## src/rtl/div_pkg.sv

```systemverilog
// Shared types and constants for the multi-cycle restoring divider.
package div_pkg;

  typedef enum logic [1:0] {
    DIV_IDLE = 2'd0,
    DIV_CALC = 2'd1,
    DIV_FIX  = 2'd2,
    DIV_DONE = 2'd3
  } div_state_t;

  localparam int unsigned DIV_WIDTH     = 32;
  localparam int unsigned DIV_ITER      = 32;
  localparam logic [31:0] DIV_ZERO_QUOT = 32'hFFFF_FFFF;

endpackage

```

## src/rtl/div_sub_33.sv

```systemverilog
// Combinational trial subtractor; borrow is the sign bit of the difference.
module div_sub_33 #(
  parameter int unsigned W = 33
) (
  input  logic [W-1:0] i_a,
  input  logic [W-1:0] i_b,
  output logic [W-1:0] o_diff,
  output logic         o_borrow
);

  assign o_diff   = i_a - i_b;
  assign o_borrow = o_diff[W-1];

endmodule

```

## src/rtl/div_32.sv

```systemverilog
// Multi-cycle restoring divider (DIVU, plus DIV when DIV_SIGNED_EN is defined).
// Start/busy/done handshake; results registered and held until the next result.
module div_32
  import div_pkg::*;
#(
  parameter int unsigned WIDTH = DIV_WIDTH
) (
  input  logic             clk,
  input  logic             rst_n,
  input  logic             start,
  input  logic             is_signed,
  input  logic [WIDTH-1:0] dividend,
  input  logic [WIDTH-1:0] divisor,
  output logic             busy,
  output logic             done,
  output logic [WIDTH-1:0] quotient,
  output logic [WIDTH-1:0] remainder,
  output logic             div_zero
);

  div_state_t       r_state;
  logic [WIDTH:0]   r_rem;
  logic [WIDTH-1:0] r_q;
  logic [WIDTH-1:0] r_d;
  logic [5:0]       r_cnt;
  logic             r_busy;
  logic             r_done;
  logic             r_dz;
  logic [WIDTH-1:0] r_quot;
  logic [WIDTH-1:0] r_remd;

  logic [WIDTH:0]   w_shift;
  logic [WIDTH:0]   w_trial;
  logic             w_borrow;
  logic [WIDTH:0]   w_rem_nxt;
  logic [WIDTH-1:0] w_q_nxt;
  logic [WIDTH-1:0] w_a_mag;
  logic [WIDTH-1:0] w_b_mag;
  logic             w_unused;

`ifdef DIV_SIGNED_EN
  logic r_sgn;
  logic r_neg_q;
  logic r_neg_r;

  assign w_a_mag  = (is_signed && dividend[WIDTH-1]) ? -dividend : dividend;
  assign w_b_mag  = (is_signed && divisor[WIDTH-1])  ? -divisor  : divisor;
  assign w_unused = r_rem[WIDTH];
`else
  assign w_a_mag  = dividend;
  assign w_b_mag  = divisor;
  assign w_unused = ^{is_signed, r_rem[WIDTH]};
`endif

  assign w_shift   = {r_rem[WIDTH-1:0], r_q[WIDTH-1]};
  assign w_rem_nxt = w_borrow ? w_shift : w_trial;
  assign w_q_nxt   = {r_q[WIDTH-2:0], ~w_borrow};

  div_sub_33 #(.W(WIDTH + 1)) u_sub (
    .i_a      (w_shift),
    .i_b      ({1'b0, r_d}),
    .o_diff   (w_trial),
    .o_borrow (w_borrow)
  );

  always_ff @(posedge clk or negedge rst_n) begin
    if (!rst_n) begin
      r_state <= DIV_IDLE;
      r_rem   <= '0;
      r_q     <= '0;
      r_d     <= '0;
      r_cnt   <= '0;
      r_busy  <= 1'b0;
      r_done  <= 1'b0;
      r_dz    <= 1'b0;
      r_quot  <= '0;
      r_remd  <= '0;
`ifdef DIV_SIGNED_EN
      r_sgn   <= 1'b0;
      r_neg_q <= 1'b0;
      r_neg_r <= 1'b0;
`endif
    end else begin
      r_done <= 1'b0;
      unique case (r_state)
        DIV_IDLE, DIV_DONE: begin
          if (start) begin
            r_rem <= '0;
            r_q   <= w_a_mag;
            r_d   <= w_b_mag;
            r_cnt <= '0;
`ifdef DIV_SIGNED_EN
            r_sgn   <= is_signed;
            r_neg_q <= is_signed & (dividend[WIDTH-1] ^ divisor[WIDTH-1]);
            r_neg_r <= is_signed & dividend[WIDTH-1];
`endif
            // Zero divisor skips the iteration and reports the raw dividend.
            if (divisor == '0) begin
              r_state <= DIV_DONE;
              r_busy  <= 1'b0;
              r_done  <= 1'b1;
              r_quot  <= DIV_ZERO_QUOT;
              r_remd  <= dividend;
              r_dz    <= 1'b1;
            end else begin
              r_state <= DIV_CALC;
              r_busy  <= 1'b1;
            end
          end else begin
            r_state <= DIV_IDLE;
            r_busy  <= 1'b0;
          end
        end
        DIV_CALC: begin
          r_rem <= w_rem_nxt;
          r_q   <= w_q_nxt;
          r_cnt <= r_cnt + 6'd1;
          if (r_cnt == 6'(DIV_ITER - 1)) begin
`ifdef DIV_SIGNED_EN
            if (r_sgn) begin
              r_state <= DIV_FIX;
            end else begin
              r_state <= DIV_DONE;
              r_busy  <= 1'b0;
              r_done  <= 1'b1;
              r_quot  <= w_q_nxt;
              r_remd  <= w_rem_nxt[WIDTH-1:0];
              r_dz    <= 1'b0;
            end
`else
            r_state <= DIV_DONE;
            r_busy  <= 1'b0;
            r_done  <= 1'b1;
            r_quot  <= w_q_nxt;
            r_remd  <= w_rem_nxt[WIDTH-1:0];
            r_dz    <= 1'b0;
`endif
          end
        end
`ifdef DIV_SIGNED_EN
        DIV_FIX: begin
          r_state <= DIV_DONE;
          r_busy  <= 1'b0;
          r_done  <= 1'b1;
          r_quot  <= r_neg_q ? -r_q : r_q;
          r_remd  <= r_neg_r ? -r_rem[WIDTH-1:0] : r_rem[WIDTH-1:0];
          r_dz    <= 1'b0;
        end
`endif
        default: begin
          r_state <= DIV_IDLE;
          r_busy  <= 1'b0;
        end
      endcase
    end
  end

  assign busy      = r_busy;
  assign done      = r_done;
  assign quotient  = r_quot;
  assign remainder = r_remd;
  assign div_zero  = r_dz;

endmodule

```

## config.mk

```make
export PLATFORM = ihp-sg13g2
export DESIGN_NAME = div_32
export DESIGN_NICKNAME = d
export VERILOG_FILES = /design/src/rtl/div_pkg.sv /design/src/rtl/div_sub_33.sv /design/src/rtl/div_32.sv
export SDC_FILE = /design/constraint.sdc
export NUM_CORES = 1
export LEC_CHECK = 0
export BUFFER_PORTS_ARGS = -buffer_cell sg13g2_buf_2
export CORE_UTILIZATION = 45
export CTS_CLUSTER_DIAMETER = 100
export DETAILED_ROUTE_END_ITERATION = 16
export GPL_ROUTABILITY_DRIVEN = 0
export PLACE_DENSITY = 0.69
export REMOVE_ABC_BUFFERS = 1
export SLEW_MARGIN = 25
export SYNTH_ARGS = -nofsm -noshare
export SYNTH_HDL_FRONTEND = slang
export SYNTH_SLANG_ARGS = --single-unit
export TNS_END_PERCENT = 50
```

## constraint.sdc

```tcl
create_clock -name clk -period 3 [get_ports clk]
set_input_delay 0.6 -clock clk [delete_from_list [all_inputs] [get_ports clk]]
set_output_delay 0.6 -clock clk [all_outputs]
set_load 0.02 [all_outputs]
```

==> impl_table.tex, run 1 <==
\begin{tabular}{lr}
\hline
Metric & Value \\
\hline
\multicolumn{2}{l}{\textbf{Die}} \\
Count of boundary I/O pins & 135 \\
Effective utilization at floorplan & a little under half \\
Overall die width & around 230 um \\
Die outline area & $\sim$55000 um2 \\
Taps Inserted & 0 \\
CORE AREA & around 40000 um2 \\
Die boundary height & about 230 um \\
Site row count & 52 \\
\multicolumn{2}{l}{\textbf{GRT}} \\
Maximum number of pins on one net before global-route repair & 17 \\
All-Layer GR Usage & a little under a tenth \\
Number of antenna violations at the first check in global routing & 0 \\
Vias in the first global route & about 9000 \\
First-pass GRT wire length & between 60 and 70 mm \\
Overflow left after global routing & 0 \\
\multicolumn{2}{l}{\textbf{Detailed routing}} \\
Routed via count divided by cell count & about 6.5 \\
Antenna-violating nets left & 0 \\
Final routed wire length divided by cell count & about 30 um \\
Violation count after the first detailed-route iteration & between 400 and 500 \\
First-pass iteration count of the detailed router & 4 \\
Total wire length & between 40 and 50 mm \\
Post-route DRC & 0 \\
Vias post-DR & roughly 9000 \\
\multicolumn{2}{l}{\textbf{Clocking}} \\
Clock-pin slew of the registers on the worst-case setup and hold paths & $\sim$0.030 ns \\
Count of H-tree levels built during CTS & 5 \\
Number of buffers added for setup after CTS & 0 \\
CTS Buf Count & 49 \\
Count of clock tree sinks & 171 \\
Number of hold buffers added after cts & 0 \\
Max Buffers Root-to-Sink & 3 \\
Clock Root Buffer & sg13g2\_buf\_8 \\
CTS tree & built \\
Number of instances resized during post-cts repair & 0 \\
Latest clock arrival within the worst-skew pair & around 0.38 ns \\
\multicolumn{2}{l}{\textbf{Timing}} \\
Final setup violation count & 0 \\
Pin slew with the least headroom to its limit & 0.5049 ns \\
Fin. max-slew vios & 0 \\
Worst relative slew slack & between 70\% and 80\% \\
Number of max-fanout violations in the final report & 1 \\
Highest achievable clock rate & slightly below 0.4 GHz \\
Final hold vios & 0 \\
Worst slack on hold paths & 0.2810 ns \\
Fin Clk Skew & between 0.01 and 0.015 ns \\
Tcrit/Tclk final & between 80\% and 90\% \\
RSZ-0062 raised after global routing & no \\
Post-layout minimum cycle time & around 2.5 ns \\
\multicolumn{2}{l}{\textbf{Yosys}} \\
Area share of the leading cell type in the synthesized netlist & a little under half \\
Synthesis-stage register bit count & between 150 and 200 \\
Synth area leader & sg13g2\_dfrbpq\_1 \\
Cells after Synth & 1151 \\
Fraction of the yosys area taken by sequential cells & about 47\% \\
Top cells by area in the synthesized netlist & sg13g2\_dfrbpq\_1 47\%, sg13g2\_o21ai\_1 6.9\%, sg13g2\_nand2\_1 4.5\%, sg13g2\_xnor2\_1 4.2\%, sg13g2\_a22oi\_1 3.8\% \\
Mapped Area & 17780 um2 \\
Count of unique library cells instantiated by Yosys & 36 \\
Synthesis Warnings & 1 \\
Mean area per synthesized cell & approximately 15 um2 \\
\multicolumn{2}{l}{\textbf{Worst setup path}} \\
Worst EP arrival & 2.76 ns \\
Required time at the worst-slack endpoint & 3.24 ns \\
Category of the most critical setup path & reg2reg \\
Startpoint Class & flop \\
Peak per-stage delay on the critical path & around 0.31 ns \\
Reg2Reg Capture Point & r\_rem[15] \\
Reg-to-reg startpoint & r\_rem[1] \\
Capturing element of the worst setup path & r\_rem[15] \\
Slowest cell on crit path & sg13g2\_or4\_1 \\
Kind of end point of the critical path & flop \\
CP startpoint & r\_rem[1] \\
Reg2Reg Depth & 14 \\
Largest fanout of any net on the critical path & 8 \\
Slack of the worst reg-to-reg path & 0.48 ns \\
Critical Path, Cell by Cell & nand2b\_1 -> a21oi\_1 -> a221oi\_1 -> a22oi\_1 -> or4\_1 -> a21oi\_2 -> a221oi\_1 -> o21ai\_1 -> and4\_1 -> buf\_8 -> buf\_1 -> a21oi\_1 -> xnor2\_1 -> o21ai\_1 \\
\multicolumn{2}{l}{\textbf{Pwr}} \\
Power share of the combinational group & around two fifths \\
Part of the total power dissipated in sequential elements & between 40\% and 50\% \\
Tot Pwr & $\sim$12 mW \\
Total leakage power & roughly 1300 nW \\
Areal power density over the cells & between 600 and 700 nW/um2 \\
Share of power burned in the clock network & a little under a fifth \\
Cell internal pwr & 8.195 mW \\
Worst IR Drop VDD & approximately 0.015 V \\
Switching Share & approximately 34\% \\
Net switching power & 4.138 mW \\
\multicolumn{2}{l}{\textbf{Status}} \\
Status & complete, but fails checks \\
Violations in the final reports & fanout limit \\
\multicolumn{2}{l}{\textbf{Final layout}} \\
Area growth from synthesis to layout & 15.08\% \\
Antenna Diode Count & 0 \\
Number of nets in the final layout & around 1400 \\
Filler cells & $\sim$2200 \\
Fraction of final layout cells with drive strength greater than 1 & between 10\% and 20\% \\
\multicolumn{2}{l}{\textbf{Min path}} \\
Kind of path behind the tightest hold check & reg2reg \\
\multicolumn{2}{l}{\textbf{Job}} \\
Number of maximum-capacitance constraint violations & 0 \\
\multicolumn{2}{l}{\textbf{Place}} \\
HPWL Detailed & about 31 mm \\
IO Port Bufs & 133 \\
\hline
\end{tabular}
power groups by stage:
| stage | combinational (mW) | clock (mW) | sequential [mW] |
|---|---|---|---|
| after global routing | 5.27 | 2.47 | 5.29 |
| after detailed placement | 4.72 | 0 | 5.21 |
| after CTS | 4.75 | 2.37 | 5.19 |
| final | 4.78 | 2.36 | 5.19 |
| after global placement | 4.61 | 0 | 5.18 |
| after floorplan | 3.11 | 0 | 5.29 |
cell families after synthesis:
| group | count (synthesis) | share of synthesized area [%] |
|---|---|---|
| and+or+nand+nor | 400 | 20.36 |
| AOI/OAI and AO/OA | 298 | 16.70 |
| buffers and inverters | 198 | 8.463 |
| DFF | 171 | 47.13 |
| xor gates and xnor gates | 60 | 4.900 |
| muxes | 24 | 2.450 |
cells in the mapped netlist:
library cell     instances
sg13g2_xnor2_1          51
sg13g2_or3_1             4
sg13g2_and3_1            9
sg13g2_or4_1            15
sg13g2_and2_1           11
sg13g2_nand2_1         109
sg13g2_nor4_1           17
sg13g2_buf_2            19
sg13g2_inv_1            90
sg13g2_buf_8             7
sg13g2_a22oi_1          62
sg13g2_nor2b_2           1
sg13g2_buf_16            1
sg13g2_nand2b_1         37
sg13g2_a21o_1           11
sg13g2_a21oi_2           3
sg13g2_nand4_1          29
sg13g2_and4_1            3
sg13g2_nor2b_1          23
sg13g2_a21oi_1          68
sg13g2_inv_2             3
sg13g2_o21ai_1         136
sg13g2_or2_1             8
sg13g2_nand3b_1         10
sg13g2_nor2_2            2
sg13g2_nor2_1           54
sg13g2_a221oi_1         18
sg13g2_nor3_1           25
sg13g2_nand2b_2          2
sg13g2_xor2_1            9
sg13g2_mux2_1           24
sg13g2_nand3_1          40
sg13g2_buf_1            72
sg13g2_buf_4             6
sg13g2_nand2_2           1
sg13g2_dfrbpq_1        171
metrics by stage:
stage	worst slack [ns]	area [um2]	cells	TNS (ns)	util, %
floorplan	-2.264	16780	1046	-102.81	-
global placement	0.5645	18890	1299	0	48.48
detailed placement	0.5304	18890	1299	0	48.48
CTS	0.4952	20460	1359	0	52.50
global route	0.2757	20460	1359	0	52.50
finish	0.4780	20460	1359	0	52.50
how the worst min path moves through the flow:
| stage | from | to | slack [ns] | cells after the start |
|---|---|---|---|---|
| finish | quotient[17] | quotient[17] | 0.28 | 2 |
| global route | quotient[25] | quotient[25] | 0.29 | 2 |
| CTS | quotient[17] | quotient[17] | 0.28 | 2 |
| detailed placement | quotient[17] | quotient[17] | 0.28 | 2 |
| global placement | quotient[16] | quotient[16] | 0.27 | 2 |
| floorplan | r_q[0] | r_q[0] | 0.26 | 2 |
worst max-delay path, delay by kind of cell (launching register included):
family | cells | cell delay [ns]
buf+inv | 2 | 0.27
xor+xnor | 1 | 0.13
compound gates | 8 | 1.06
flops | 1 | 0.24
simple gates | 3 | 0.67
area by class of cell:
class                   instances  area (um2)  area share, %
clock buffers                  49        1504          7.353
clock inverters                11       59.88         0.2927
inverters                      93       511.7          2.501
multi-input cells             782        7894          38.59
flip-flops and latches        171        8377          40.95
repair buffers                253        2108          10.31
per-layer routing:
layer,GRT usage [%],up-vias,routed length [um]
Metal2,22.33,4086,20110
Metal5,0,-,31
Metal1,-,4513,-
Metal4,0.08779,2,1026
Metal3,16.35,178,18830
cell usage in the layout, fill, tap and decap left out, drive strengths merged:
master / n
buf: 302
dfrbpq: 171
o21ai: 136
nand2: 110
inv: 104
a21oi: 71
a22oi: 62
nor2: 56
xnor2: 51
nand3: 40
nand2b: 39
nand4: 29
nor3: 25
mux2: 24
nor2b: 24
a221oi: 18
nor4: 17
or4: 15
and2: 11
a21o: 11
nand3b: 10
and3: 9
xor2: 9
or2: 8
or3: 4
and4: 3
sequential cells by signal, indices dropped and copies added (netlist names):
signal and count:
done 1, remainder 32, r_d 32, r_rem 32
r_cnt 6, r_q 32, busy 1, quotient 32
r_state 2, div_zero 1
Note: power is estimated with default switching activity, not from simulation.
==> inputs of run 2 (changes only) <==
==> constraint.sdc (replaced) <==
create_clock -name clk -period 2.48 [get_ports clk]
set_input_delay 0.496 -clock clk [delete_from_list [all_inputs] [get_ports clk]]
set_output_delay 0.496 -clock clk [all_outputs]
set_load 0.02 [all_outputs]
==> run 2 against run 1 <==
Effect of this change: the run still ends with fanout limit unresolved; maximum frequency up 7.0%; utilization up 0.61 points; routed wire length down 0.36%; clock skew down 0.0061 ns; via count up 1.4%; die area unchanged; clock-buffer cell count unchanged; sequential share of layout area down 0.46 points; worst hold slack better by 0.0012 ns; register-to-register slack worse by 0.35 ns; cell count up 1.7%; critical path type unchanged; critical endpoint is now remainder[16]; largest power group unchanged.
==> impl_table.tex, run 2 (synthesized netlist as in run 1, its figures left out) <==
\begin{tabular}{lr}
\hline
Metric & Value \\
\hline
\multicolumn{2}{l}{\textbf{Worst setup path}} \\
Worst EP arrival & 2.60 ns (-0.16 ns) \\
Reg-to-reg startpoint & r\_rem[8] \\
Critical Path, Cell by Cell & nand2b\_1 -> nand4\_1 -> or4\_1 -> or4\_1 -> a21oi\_2 -> a221oi\_1 -> o21ai\_1 -> nand4\_1 -> buf\_4 -> buf\_4 -> o21ai\_1 -> or4\_1 -> nand4\_1 \\
Slack of the worst reg-to-reg path & 0.12 ns (-0.35 ns) \\
Largest fanout of any net on the critical path & 6 (-2) \\
Peak per-stage delay on the critical path & 0.29 ns (-0.02 ns) \\
Reg2Reg Capture Point & remainder[16] \\
Kind of end point of the critical path & flop \\
Startpoint Class & flop \\
Category of the most critical setup path & reg2reg \\
CP Buf/Inv Count & 2 (unchanged) \\
Reg2Reg Depth & 13 (-1) \\
Slowest cell on crit path & sg13g2\_or4\_1 \\
CP delay by family, top & simple AND/OR/NAND/NOR gates \\
Stages on worst setup path & 13 (-1) \\
Required time at the worst-slack endpoint & 2.72 ns (-0.52 ns) \\
\multicolumn{2}{l}{\textbf{Job}} \\
Number of maximum-capacitance constraint violations & 0 (unchanged) \\
\multicolumn{2}{l}{\textbf{Detailed routing}} \\
Post-route DRC & 0 (unchanged) \\
Antenna-violating nets left & 0 (unchanged) \\
Final routed wire length divided by cell count & 28.84 um (-2.0\%) \\
Violation count after the first detailed-route iteration & 504 (+11\%) \\
Vias post-DR & 8902 (+1.4\%) \\
Total wire length & 39.86 mm (-0.36\%) \\
Routed via count divided by cell count & 6.441 (-0.29\%) \\
First-pass iteration count of the detailed router & 5 (+1) \\
\multicolumn{2}{l}{\textbf{Min path}} \\
Cell depth of the worst hold path & 2 (unchanged) \\
Beginning of the worst hold path & quotient[19] \\
Terminating pin of the worst hold path & quotient[19] \\
Kind of path behind the tightest hold check & reg2reg \\
\multicolumn{2}{l}{\textbf{Die}} \\
Taps Inserted & 0 (unchanged) \\
Die outline area & 54640 um2 (unchanged) \\
Die boundary height & 233.8 um (unchanged) \\
Effective utilization at floorplan & 45.62\% (unchanged) \\
Site row count & 52 (unchanged) \\
Overall die width & 233.8 um (unchanged) \\
Count of boundary I/O pins & 135 (unchanged) \\
CORE AREA & 38970 um2 (unchanged) \\
\multicolumn{2}{l}{\textbf{Clocking}} \\
Count of clock tree sinks & 171 (unchanged) \\
CTS Buf Count & 49 (unchanged) \\
CTS tree & built \\
Max Buffers Root-to-Sink & 3 (unchanged) \\
Count of H-tree levels built during CTS & 5 (unchanged) \\
Latest clock arrival within the worst-skew pair & 0.37 ns (about the same) \\
Number of hold buffers added after cts & 0 (unchanged) \\
Clock-pin slew of the registers on the worst-case setup and hold paths & 0.03 ns (about the same) \\
Clock Root Buffer & sg13g2\_buf\_8 \\
\multicolumn{2}{l}{\textbf{Timing}} \\
Final setup violation count & 0 (unchanged) \\
Fin Clk Skew & 0.006839 ns (-0.006107 ns) \\
Final hold vios & 0 (unchanged) \\
Fin. max-slew vios & 0 (unchanged) \\
Tcrit/Tclk final & 95.02\% (+11 points) \\
Worst relative slew slack & 82.36\% (+2.5 points) \\
Number of max-fanout violations in the final report & 1 (unchanged) \\
Post-layout minimum cycle time & 2.356 ns (-0.1656 ns) \\
Highest achievable clock rate & 0.4244 GHz (+7.0\%) \\
Pin slew with the least headroom to its limit & 0.4422 ns (-0.06270 ns) \\
\multicolumn{2}{l}{\textbf{Pwr}} \\
Worst IR Drop VDD & 0.01303 V (-12\%) \\
Tot Pwr & 15.10 mW (+22\%) \\
Areal power density over the cells & 729.9 nW/um2 (+21\%) \\
Total leakage power & 1266 nW (-0.69\%) \\
\multicolumn{2}{l}{\textbf{Status}} \\
Violations in the final reports & fanout limit \\
Status & complete, but fails checks \\
\multicolumn{2}{l}{\textbf{Place}} \\
HPWL Detailed & 31.02 mm (-0.74\%) \\
IO Port Bufs & 133 (unchanged) \\
Cell area after placement & 19050 um2 (+0.82\%) \\
\multicolumn{2}{l}{\textbf{Final layout}} \\
Antenna Diode Count & 0 (unchanged) \\
Commonest non-fill, non-tap cells in the layout & 169 x sg13g2\_dfrbpq\_1, 147 x sg13g2\_buf\_2, 136 x sg13g2\_o21ai\_1 \\
Area growth from synthesis to layout & 16.42\% \\
Layout Utilization & 53.11\% (+0.61 points) \\
Most common library cell in the layout ignoring fill and taps & sg13g2\_dfrbpq\_1 \\
Fraction of final layout cells with drive strength greater than 1 & 15.85\% (+0.91 points) \\
Number of nets in the final layout & 1441 (+1.6\%) \\
Finished layout cell area & 20700 um2 (+1.2\%) \\
\multicolumn{2}{l}{\textbf{GRT}} \\
All-Layer GR Usage & 9.543\% (about the same) \\
Maximum number of pins on one net before global-route repair & 17 (unchanged) \\
First-pass GRT wire length & 60.67 mm (-0.55\%) \\
Overflow left after global routing & 0 (unchanged) \\
Number of antenna violations at the first check in global routing & 0 (unchanged) \\
Vias in the first global route & 9013 (-0.044\%) \\
\hline
\end{tabular}
==> run 2: area by class of cell <==
cell class	instances	area, um2
Fill cell	2201	18270
Sequential cell	171	8381
Timing Repair Buffer	276	2317
Clock inverter	11	59.88
Inverter	93	511.7
Clock buffer	49	1504
Multi-Input combinational cell	782	7922
==> run 2: per-layer routing <==
metal | routed length, um | share of wire [%] | vias up | track usage (%)
Metal1 | - | - | 4559 | -
Metal5 | 34 | 0.085 | - | 0
Metal3 | 18640 | 47 | 201 | 16.13
Metal4 | 1168 | 2.9 | 3 | 0.02394
Metal2 | 20020 | 50 | 4139 | 22.63
==> run 2: worst max path at each step <==
| stage | startpoint | to | slack, ns |
|---|---|---|---|
| after floorplan | r_state[1] | remainder[24] | -2.78 |
| final | r_rem[8] | remainder[16] | 0.12 |
| after global routing | r_rem[21] | remainder[16] | -0.003 |
| after CTS | r_rem[0] | remainder[4] | 0.002 |
| after global placement | r_rem[0] | remainder[16] | 0.08 |
| after detailed placement | r_rem[0] | remainder[16] | 0.01 |
==> run 2: worst reg2reg max path, stage by stage (launching register included) <==
cell and delay, ns:
sg13g2_dfrbpq_1 0.24, sg13g2_nand2b_1 0.12, sg13g2_nand4_1 0.14, sg13g2_or4_1 0.24
sg13g2_or4_1 0.29, sg13g2_a21oi_2 0.11, sg13g2_a221oi_1 0.10, sg13g2_o21ai_1 0.16
sg13g2_nand4_1 0.15, sg13g2_buf_4 0.12, sg13g2_buf_4 0.10, sg13g2_o21ai_1 0.21
sg13g2_or4_1 0.15, sg13g2_nand4_1 0.09
==> run 2: metrics by stage <==
step	hold WS [ns]	setup TNS [ns]	setup slack [ns]	instances
CTS	0.2745	0	0.001630	1376
global placement	0.2728	0	0.08225	1316
global route	0.2767	-0.006388	-0.002756	1382
finish	0.2822	0	0.1236	1382
detailed placement	0.2772	0	0.01481	1316
floorplan	0.2634	-164.54	-2.784	1046
==> run 2: where the power goes <==
group | switching [mW] | internal (mW) | total, mW
Clock | 0.933 | 1.93 | 2.86
Sequential | 0.665 | 5.57 | 6.24
Combinational | 3.44 | 2.57 | 6.01
==> run 2: repair_timing <==
item / 4_1_cts / 5_1_grt
hold endpoints to repair: 0 / 0
pin swaps: 1 / 11
setup endpoints to repair: 1 / 55
gates resized for setup: 0 / 8
setup buffers: 0 / 6
